--- config.mk ---
export PLATFORM = asap7
export DESIGN_NAME = microcode_sequencer_flat
export DESIGN_NICKNAME = d
export VERILOG_FILES = /design/src/rtl/microcode_sequencer_if.sv /design/src/rtl/microcode_sequencer.sv /design/src/flat_wrapper.sv
export SDC_FILE = /design/constraint.sdc
export NUM_CORES = 1
export LEC_CHECK = 0
export ABC_AREA = 1
export BUFFER_PORTS_ARGS = -buffer_cell BUFx2_ASAP7_75t_R
export CAP_MARGIN = 20
export CORE_ASPECT_RATIO = 1.5
export CORE_MARGIN = 2.5
export CORE_UTILIZATION = 40
export CORNER = TC
export CTS_CLUSTER_SIZE = 20
export DETAILED_ROUTE_END_ITERATION = 16
export HOLD_SLACK_MARGIN = 2.0
export PLACE_DENSITY = 0.68
export SYNTH_ARGS = -nofsm -noshare
export SYNTH_HDL_FRONTEND = slang
export SYNTH_SLANG_ARGS = --single-unit
--- constraint.sdc ---
# times in ps, capacitances in fF
create_clock -name clk -period 880 [get_ports clk]
set_clock_uncertainty 15 [all_clocks]
set_input_delay 176 -clock clk [delete_from_list [all_inputs] [get_ports clk]]
set_output_delay 176 -clock clk [all_outputs]
set_load 10 [all_outputs]
--- src/rtl/microcode_sequencer_if.sv ---
// Load/run bus of the microcode sequencer. The sequencer is the slave; the loader/CPU side is the master.
// When MICROCODE_PARITY_EN is defined, the bus also carries upar_err.
interface microcode_sequencer_if #(
  parameter int unsigned STATE_W = 4,
  parameter int unsigned CTRL_W  = 15,
  parameter int unsigned OPC_W   = 6
);
  localparam int unsigned ADDR_W = (STATE_W > OPC_W) ? STATE_W : OPC_W;

  logic                stall;
  logic [OPC_W-1:0]    opcode;
  logic                ld_en;
  logic [1:0]          ld_sel;
  logic [ADDR_W-1:0]   ld_addr;
  logic [CTRL_W+1:0]   ld_data;
  logic [STATE_W-1:0]  state;
  logic [CTRL_W-1:0]   ctrl;
  logic [1:0]          addr_ctl;
  logic                held;
`ifdef MICROCODE_PARITY_EN
  logic                upar_err;
`endif

  modport master (
    output stall, opcode, ld_en, ld_sel, ld_addr, ld_data,
    input  state, ctrl, addr_ctl, held
`ifdef MICROCODE_PARITY_EN
    , input upar_err
`endif
  );

  modport slave (
    input  stall, opcode, ld_en, ld_sel, ld_addr, ld_data,
    output state, ctrl, addr_ctl, held
`ifdef MICROCODE_PARITY_EN
    , output upar_err
`endif
  );
endinterface

--- src/rtl/microcode_sequencer.sv ---
// Microprogrammed control unit with writable microcode store and two opcode dispatch tables.
// Optional per-entry even parity with upar_err output: define MICROCODE_PARITY_EN.
module microcode_sequencer #(
  parameter int unsigned STATE_W = 4,
  parameter int unsigned CTRL_W  = 15,
  parameter int unsigned OPC_W   = 6
) (
  input  logic                   clk,
  input  logic                   reset,
  microcode_sequencer_if.slave   bus
);
  localparam int unsigned WORD_W = CTRL_W + 2;
  localparam int unsigned DEPTH  = 1 << STATE_W;
  localparam int unsigned DISP_D = 1 << OPC_W;

  typedef enum logic [1:0] {
    AC_FETCH = 2'b00,
    AC_DISP1 = 2'b01,
    AC_DISP2 = 2'b10,
    AC_SEQ   = 2'b11
  } addr_ctl_e;

  typedef enum logic [1:0] {
    SEL_STORE = 2'b00,
    SEL_DISP1 = 2'b01,
    SEL_DISP2 = 2'b10,
    SEL_RSVD  = 2'b11
  } ld_sel_e;

  logic [WORD_W-1:0]  store [DEPTH];
  logic [STATE_W-1:0] disp1 [DISP_D];
  logic [STATE_W-1:0] disp2 [DISP_D];

  logic [STATE_W-1:0] state_q;
  logic [STATE_W-1:0] state_d;
  logic [WORD_W-1:0]  word;
  logic               advance;
  logic               wr_ok;
  addr_ctl_e          ac;

  // Asynchronous read of the current microinstruction
  assign word         = store[state_q];
  assign ac           = addr_ctl_e'(word[1:0]);
  assign bus.state    = state_q;
  assign bus.ctrl     = word[WORD_W-1:2];
  assign bus.addr_ctl = word[1:0];
  assign bus.held     = reset & (bus.stall | bus.ld_en);
  assign advance      = reset & ~bus.stall & ~bus.ld_en;
  assign wr_ok        = reset & bus.ld_en;

`ifdef MICROCODE_PARITY_EN
  logic par [DEPTH];
  logic par_err;

  // Even parity over word+parity bit must be zero for a clean entry
  assign par_err      = reset & ((^word) ^ par[state_q]);
  assign bus.upar_err = par_err;
`endif

  // Micro-state register
  always_ff @(posedge clk) begin
    if (!reset) begin
      state_q <= '0;
    end else begin
      state_q <= state_d;
    end
  end

  // Next micro-state selection
  always_comb begin
    state_d = state_q;
    if (advance) begin
      case (ac)
        AC_FETCH: state_d = '0;
        AC_DISP1: state_d = disp1[bus.opcode];
        AC_DISP2: state_d = disp2[bus.opcode];
        default:  state_d = state_q + STATE_W'(1);
      endcase
`ifdef MICROCODE_PARITY_EN
      if (par_err) begin
        state_d = '0;
      end
`endif
    end
  end

  // Store and dispatch table writes; contents survive reset, writes in reset cycles are dropped
  always_ff @(posedge clk) begin
    if (wr_ok) begin
      case (ld_sel_e'(bus.ld_sel))
        SEL_STORE: begin
          store[bus.ld_addr[STATE_W-1:0]] <= bus.ld_data;
`ifdef MICROCODE_PARITY_EN
          par[bus.ld_addr[STATE_W-1:0]]   <= ^bus.ld_data;
`endif
        end
        SEL_DISP1: disp1[bus.ld_addr[OPC_W-1:0]] <= bus.ld_data[STATE_W-1:0];
        SEL_DISP2: disp2[bus.ld_addr[OPC_W-1:0]] <= bus.ld_data[STATE_W-1:0];
        default: ;
      endcase
    end
  end
endmodule

--- src/flat_wrapper.sv ---
// flat-port wrapper written by rule: the top's interface ports become plain ports
module microcode_sequencer_flat 
#(
  parameter int unsigned STATE_W = 4,
  parameter int unsigned CTRL_W  = 15,
  parameter int unsigned OPC_W   = 6
)
  (clk, reset, bus_stall, bus_opcode, bus_ld_en, bus_ld_sel, bus_ld_addr, bus_ld_data, bus_state, bus_ctrl, bus_addr_ctl, bus_held);
  microcode_sequencer_if #(.STATE_W(STATE_W), .CTRL_W(CTRL_W), .OPC_W(OPC_W)) bus_i ();
  input  logic clk;
  input  logic reset;
  input wire logic [$bits(bus_i.stall)-1:0] bus_stall;
  input wire logic [$bits(bus_i.opcode)-1:0] bus_opcode;
  input wire logic [$bits(bus_i.ld_en)-1:0] bus_ld_en;
  input wire logic [$bits(bus_i.ld_sel)-1:0] bus_ld_sel;
  input wire logic [$bits(bus_i.ld_addr)-1:0] bus_ld_addr;
  input wire logic [$bits(bus_i.ld_data)-1:0] bus_ld_data;
  output wire logic [$bits(bus_i.state)-1:0] bus_state;
  output wire logic [$bits(bus_i.ctrl)-1:0] bus_ctrl;
  output wire logic [$bits(bus_i.addr_ctl)-1:0] bus_addr_ctl;
  output wire logic [$bits(bus_i.held)-1:0] bus_held;
  assign bus_i.stall = bus_stall;
  assign bus_i.opcode = bus_opcode;
  assign bus_i.ld_en = bus_ld_en;
  assign bus_i.ld_sel = bus_ld_sel;
  assign bus_i.ld_addr = bus_ld_addr;
  assign bus_i.ld_data = bus_ld_data;
  assign bus_state = bus_i.state;
  assign bus_ctrl = bus_i.ctrl;
  assign bus_addr_ctl = bus_i.addr_ctl;
  assign bus_held = bus_i.held;
  microcode_sequencer #(.STATE_W(STATE_W), .CTRL_W(CTRL_W), .OPC_W(OPC_W)) u_core (.clk(clk), .reset(reset), .bus(bus_i));
endmodule
Yosys cells after proc, flatten, opt, wreduce, memory -nomap -nowiden
Memories as Yosys holds them, arrays and structs flattened. A register that Yosys moved wholly into a read port is not among the register bits.
Index checks and enable logic that the tools add are counted.
- div/mod/pow operators: 0
- shift operators: 0
- reductions and logical operators: 2
- bitwise logic cells: 7
- equal/unequal tests: 4
- $lt $le $gt $ge: 0
- add/sub/neg operators: 1
- multipliers: 0
- multiplexer cells: 12
- operators by type and width (kind ; count):
    case mux 4 bit (3 select lines) ; 1
    2-to-1 mux 1 bit ; 9
    2-to-1 mux 4 bit ; 2
    adder 4 x 1 -> 4 bit (second input constant) ; 1
    bitwise AND 1 bit ; 4
    equality test 2 x 1 -> 1 bit (second input constant) ; 2
    equality test 2 bit (second input constant) ; 2
    zero test 2 bit ; 2
    NOT 1 bit ; 2
    bitwise OR 1 bit ; 1
- memory bits (read-only): 0
- word-level logic and storage cells: 30
- bits in writable memories: 784
- memories kept: 3
- bits of input ports: 35
- bits in latches: 0
- output and inout bits: 22
- bits in registers: 4
- memory list (name ; depth ; bits a word ; read ports ; clocked after memory_dff ; write ports ; line ; text):
    u_core.store ; 16 ; 17 ; 1 ; 1 ; 1 ; microcode_sequencer.sv:30 ; logic [WORD_W-1:0] store [DEPTH];
    u_core.disp1 ; 64 ; 4 ; 1 ; 0 ; 1 ; microcode_sequencer.sv:31 ; logic [STATE_W-1:0] disp1 [DISP_D];
    u_core.disp2 ; 64 ; 4 ; 1 ; 0 ; 1 ; microcode_sequencer.sv:32 ; logic [STATE_W-1:0] disp2 [DISP_D];

Depth between registers and ports, before layout
Gate-level depths: netlist of run 1.
- depth in word-level cells: 5
- depth in mapped cells: 13
- gate-level depth less buffers: 11

Worst setup path after synthesis of run 1
No wires, ideal clock.
- kind: register -> output
- start point: register with a tool-made name
- end point: output port bus_ctrl[10]
- path buffers: 5
- data required time: 689.0 ps
- data arrival time: 299.3 ps
- slack: 389.7 ps
- stages on the path, launching flop included: 10
- path through: DFFHQNx1 BUFx6f INVx4 BUFx6f BUFx3 BUFx3 BUFx3 AOI21x1 OR3x1 AO32x1
- RTL lines (element ; line ; text):
    end, declared ; flat_wrapper.sv:19 ; output wire logic [$bits(bus_i.ctrl)-1:0] bus_ctrl;

==> results.toml, run 1 <==
[finish]
antenna_cells = 0
fillers = 6625
areaGrowthSynthToFinish_pct = 1.428
mostFrequentLayoutCells = "843 x NOR2x1, 790 x DFFHQNx1, 634 x AO21x1"
layout.nets = 4192
layout_commonest_cell = "NOR2x1"
drive_above_1_share_pct = 13.06

[pwr]
clkPwrFrac_pct = 35.5
p_leak_uw = 0.5050
intPower_uw = 1893
power_density_nw_per_um2 = 4419
ir_drop_v = 0.001934
seq_power_share_pct = 48.1
combinationalPowerShare_pct = 16.4
swShare_pct = 26.12
p_switching_uw = 669.2

[clock_network]
cts_tree = "built"
cts.htree.levels = 2
cts_hold_buffers = 0
clk_path_buf_depth = 3
clk_latency_ps = 92
cts_buffers = 45
cts_setup_buffers = 0
cts_resized = 0
path_clk_slew_ps = 15
cts_sinks = 792
root_buffer = "BUFx16f"

[routing]
wl_m3_um = 6718
drt-vias-per-instance = 8.034
drt-initial-drc-count = 636
wl_m2_um = 4979
dr_total_vias = 36947
drtPass1Iterations = 4
wl_um = 12920
drcViolationCount = 0
post_drt_wl_per_cell_um = 2.810
wl_m4_um = 1059
ant_nets = 0

[sta]
worst_pin_slew_ps = 271.8
setup_tns_ps = 0
slew_headroom_pct = 15.05
setup_ws_ps = 155.2
fin_crit_ps = 724.8
finalSetupViolations = 0
hold_violations = 0
fmax_ghz = 1.380
finalCritPeriodShare_pct = 82.36
slew_violations = 0
grt_setup_unrepaired = "no"

[logic_synthesis]
synth_cells = 4457
yosysSeqAreaShare_pct = 40.40
netlist_area_um2 = 571.7
synth_seq_cells = 792
avgSynthCellArea_um2 = 0.1283
ys.flop_type = "DFFHQNx1"
synth_top_cell_by_area = "DFFHQNx1"
syn_nets = 4492
synthArstFlopShare_pct = 0
synthTopCellsByArea = "DFFHQNx1 40%, NOR2x1 13%, AO21x1 9.7%"
yosysUniqueCellTypes = 33
yosysWarnings = 1
yosysTopAreaCellShare_pct = 40.40

[worst_setup_path]
worst-path-max-fanout = 41
crit_path_end_kind = "output pin"
worstPathArrival_ps = 534
critPathLaunchType = "register"
worstSetupPathType = "register to output pin"
cp.required_ps = 689

[die]
rows = 170
die-width_um = 35.87
pin_count = 57
die_h_um = 51.30
die_area_um2 = 1840
fp.coreArea_um2 = 1413
start_util_pct = 40.46

[global_route]
grt_max_degree = 143
grt_overflow = 0
grt_pass1_wl_um = 19070
grt_usage_pct = 8.158
grt_pass1_vias = 32148

[placement]
routabilityCongestion = 0.5660
dp_hpwl_um = 7770
io_buffers = 56
dpl_worst_slack_ps = 248.1

[flow_run]
maxCapViolCount = 0

[hold_path]
holdCritPathClass = "register to register"

[outcome]
status = "finished, final reports clean"
==> area by class of cell <==
cell class,instances,area [um^2],area share [%]
Tap cell,426,12.42,2.142
Clock inverter,1,0.1458,0.02514
Clock buffer,62,21.24,3.664
Multi-Input combinational cell,3052,298.0,51.39
Sequential cell,792,231.0,39.84
Timing Repair Buffer,99,9.462,1.632
Inverter,167,7.596,1.310
==> synthesized netlist by cell type (4+ instances only) <==
master,number
AOI211x1,117
AO21x1,634
NAND2x1,374
INVx1,162
OA21x2,346
OAI21x1,339
BUFx6f,6
AND3x1,101
AO32x1,12
BUFx2,323
BUFx4,5
NOR2x1,843
OR3x1,101
NAND2x2,4
AND2x2,15
AOI21x1,147
DFFHQNx1,792
BUFx3,104
NOR3x1,4
==> power by group through the flow <==
stage	Combinational, uW	Sequential (uW)	Clock [uW]
detailed placement	417	1270	0
finish	420	1230	910
global route	439	1230	943
global placement	415	1270	0
CTS	418	1230	911
floorplan	372	1260	0
==> per-stage QoR <==
stage	std cells	hold slack, ps	power (uW)	instance area, um^2	util (%)
final	4599	50.05	2562	579.8	41.04
after global routing	4599	51.40	2616	579.8	41.04
after CTS	4597	50.15	2563	579.0	40.98
after detailed placement	4534	49.37	1683	557.6	39.47
after global placement	4534	49.48	1681	557.6	39.47
after floorplan	4457	48.37	1632	571.7	-
==> metal layers <==
metal	part of all wire, %	vias to the layer above	track usage [%]
M5	1.3	0	0.9175
M4	8.2	126	1.554
M3	52	1782	17.82
M2	39	20914	18.85
M7	0	-	0
M1	-	14125	-
M6	0	0	0
==> logic make-up (layout without fill, tap and decap cells) <==
kind of cell           after synthesis  count (layout)  share of synthesized area, %
AND/OR/NAND/NOR                   1450            1450                         22.33
XOR/XNOR                             3               3                       0.08416
buffers and inverters              613             329                         7.478
flip-flops                         792             792                         40.40
AO/OA/AOI/OAI                     1599            1599                         29.71
==> path summary, 6_finish.rpt <==
kind                       from             endpoint  slack [ps]  cells past startpoint
min reg2reg  u_core.store[3][4]   u_core.store[3][4]          50                      2
max                    register      bus_addr_ctl[1]         155                      8
min          u_core.store[3][4]   u_core.store[3][4]          50                      2
max reg2reg            register  u_core.bus.state[1]         376                     11
==> worst max-delay path, stage by stage (launching register included) <==
cell      delay (ps)
DFFHQNx1          56
BUFx3             60
INVx1            144
AO21x1            43
OAI21x1           11
INVx1             14
NAND2x1           17
NAND2x2           27
BUFx2             45
==> sequential cells by signal, summed over array words and instances (netlist names), named ones only <==
signal            cells
u_core.bus.state      4
u_core.disp1        256
u_core.disp2        256
u_core.store        272
No activity file was read; power rests on OpenSTA's default activity.
==> run 2: changes to the inputs <==
- clock period: 880 -> 750 ps (I/O delays scaled with it)
==> results.toml, run 2 (synthesized netlist as in run 1, its figures left out) <==
[global_route]
grt_pass1_wl_um = 19280
grt_usage_pct = 8.249
grt_pass1_vias = 32398
grt_max_degree = 126
grt_overflow = 0

[placement]
dp.cells = 4545
placed_cell_area_um2 = 559.0
routabilityCongestion = 0.5624
dpl_worst_slack_ps = 162.1
io_buffers = 56
dp_hpwl_um = 8079

[finish]
largest_register_ffs = 272
stdcell_area_um2 = 580.9
areaGrowthSynthToFinish_pct = 1.607
layout.nets = 4202
antenna_cells = 0
mostFrequentLayoutCells = "843 x NOR2x1, 790 x DFFHQNx1, 634 x AO21x1"
drive_above_1_share_pct = 13.37
final_cells = 4614
layout_commonest_cell = "NOR2x1"

[sta]
hold_violations = 0
fin_crit_ps = 681.8
slew_headroom_pct = 10.99
setup_ws_ps = 68.15
setup_tns_ps = 0
slew_violations = 0
fmax_ghz = 1.467
worst_pin_slew_ps = 284.8
finalSetupViolations = 0
grt_setup_unrepaired = "no"
finalCritPeriodShare_pct = 90.91

[clock_network]
cts_hold_buffers = 0
root_buffer = "BUFx16f"
cts_tree = "built"
clk_path_buf_depth = 3
cts_setup_buffers = 0
cts_sinks = 792
cts_buffers = 45
cts_resized = 0
clk_latency_ps = 92
cts.htree.levels = 2
path_clk_slew_ps = 15

[worst_setup_path]
critPathLaunchType = "register"
worst-path-max-fanout = 65
worstPathArrival_ps = 517
worstSetupPathType = "register to output pin"
crit_path_end_kind = "output pin"
rrSetupSlack_ps = 262
cp.required_ps = 585

[die]
fp.coreArea_um2 = 1413
start_util_pct = 40.46
die_area_um2 = 1840
rows = 170
die-width_um = 35.87
pin_count = 57
die_h_um = 51.30

[flow_run]
maxCapViolCount = 0

[routing]
drcViolationCount = 0
wl_um = 13050
drt-initial-drc-count = 761
post_drt_wl_per_cell_um = 2.828
dr_total_vias = 37021
drtPass1Iterations = 4
ant_nets = 0
drt-vias-per-instance = 8.024

[pwr]
ir_drop_v = 0.002585
fin_total_pwr_uw = 3002
p_leak_uw = 0.5064
power_density_nw_per_um2 = 5169

[hold_path]
holdCritPathClass = "register to register"

[outcome]
status = "finished, final reports clean"
-- run 2: changes by cell type in the layout (fill, tap and decap cells not counted), sizes merged --
cell and change:
BUF +14, CKINVDC +1
-- run 2: per-layer routing --
metal	GRT usage (%)	wire, um	share of wire, %	up-vias
M6	0	0	0	0
M3	18.05	6816	52	1716
M4	1.748	1089	8.3	157
M2	18.56	4891	37	20998
M7	0	0	0	-
M1	-	-	-	14150
M5	1.245	250	1.9	0
-- run 2: critical path, cell delays in order, from the launching register on --
cell and delay (ps):
DFFHQNx3 80, BUFx6f 42, BUFx24 53, AND2x2 47, AOI211x1 20, OAI21x1 13
INVx1 16, NAND2x1 18, NAND2x2 29, BUFx2 46
-- run 2: power breakdown --
part	leakage, uW	total (uW)	internal [uW]	switching (uW)
Sequential	0.171	1450	1380	62.8
Clock	0.0337	1060	621	439
Combinational	0.301	497	207	290
-- run 2: per-stage QoR --
step | utilization (%) | hold slack (ps)
3_3_place_gp | 39.56 | 49.49
2_1_floorplan | - | 48.37
5_1_grt | 41.11 | 50.69
4_1_cts | 41.08 | 50.07
6_report | 41.11 | 49.75
3_5_place_dp | 39.56 | 49.41
-- run 2: final cells by class --
type	instances	area, um^2
fillers	6640	831.9
multi-input cells	3052	298.0
flip-flops and latches	792	231.0
clock buffers	66	21.00
well taps	426	12.42
repair buffers	109	10.40
inverters	167	7.596
clock inverters	2	0.4811
-- run 2: path summary, 6_finish.rpt --
check                 startpoint                   to  cells after the start
max                     register      bus_addr_ctl[1]                      9
min          u_core.store[7][11]  u_core.store[7][11]                      2
max reg2reg             register             register                     12
min reg2reg  u_core.store[7][11]  u_core.store[7][11]                      2
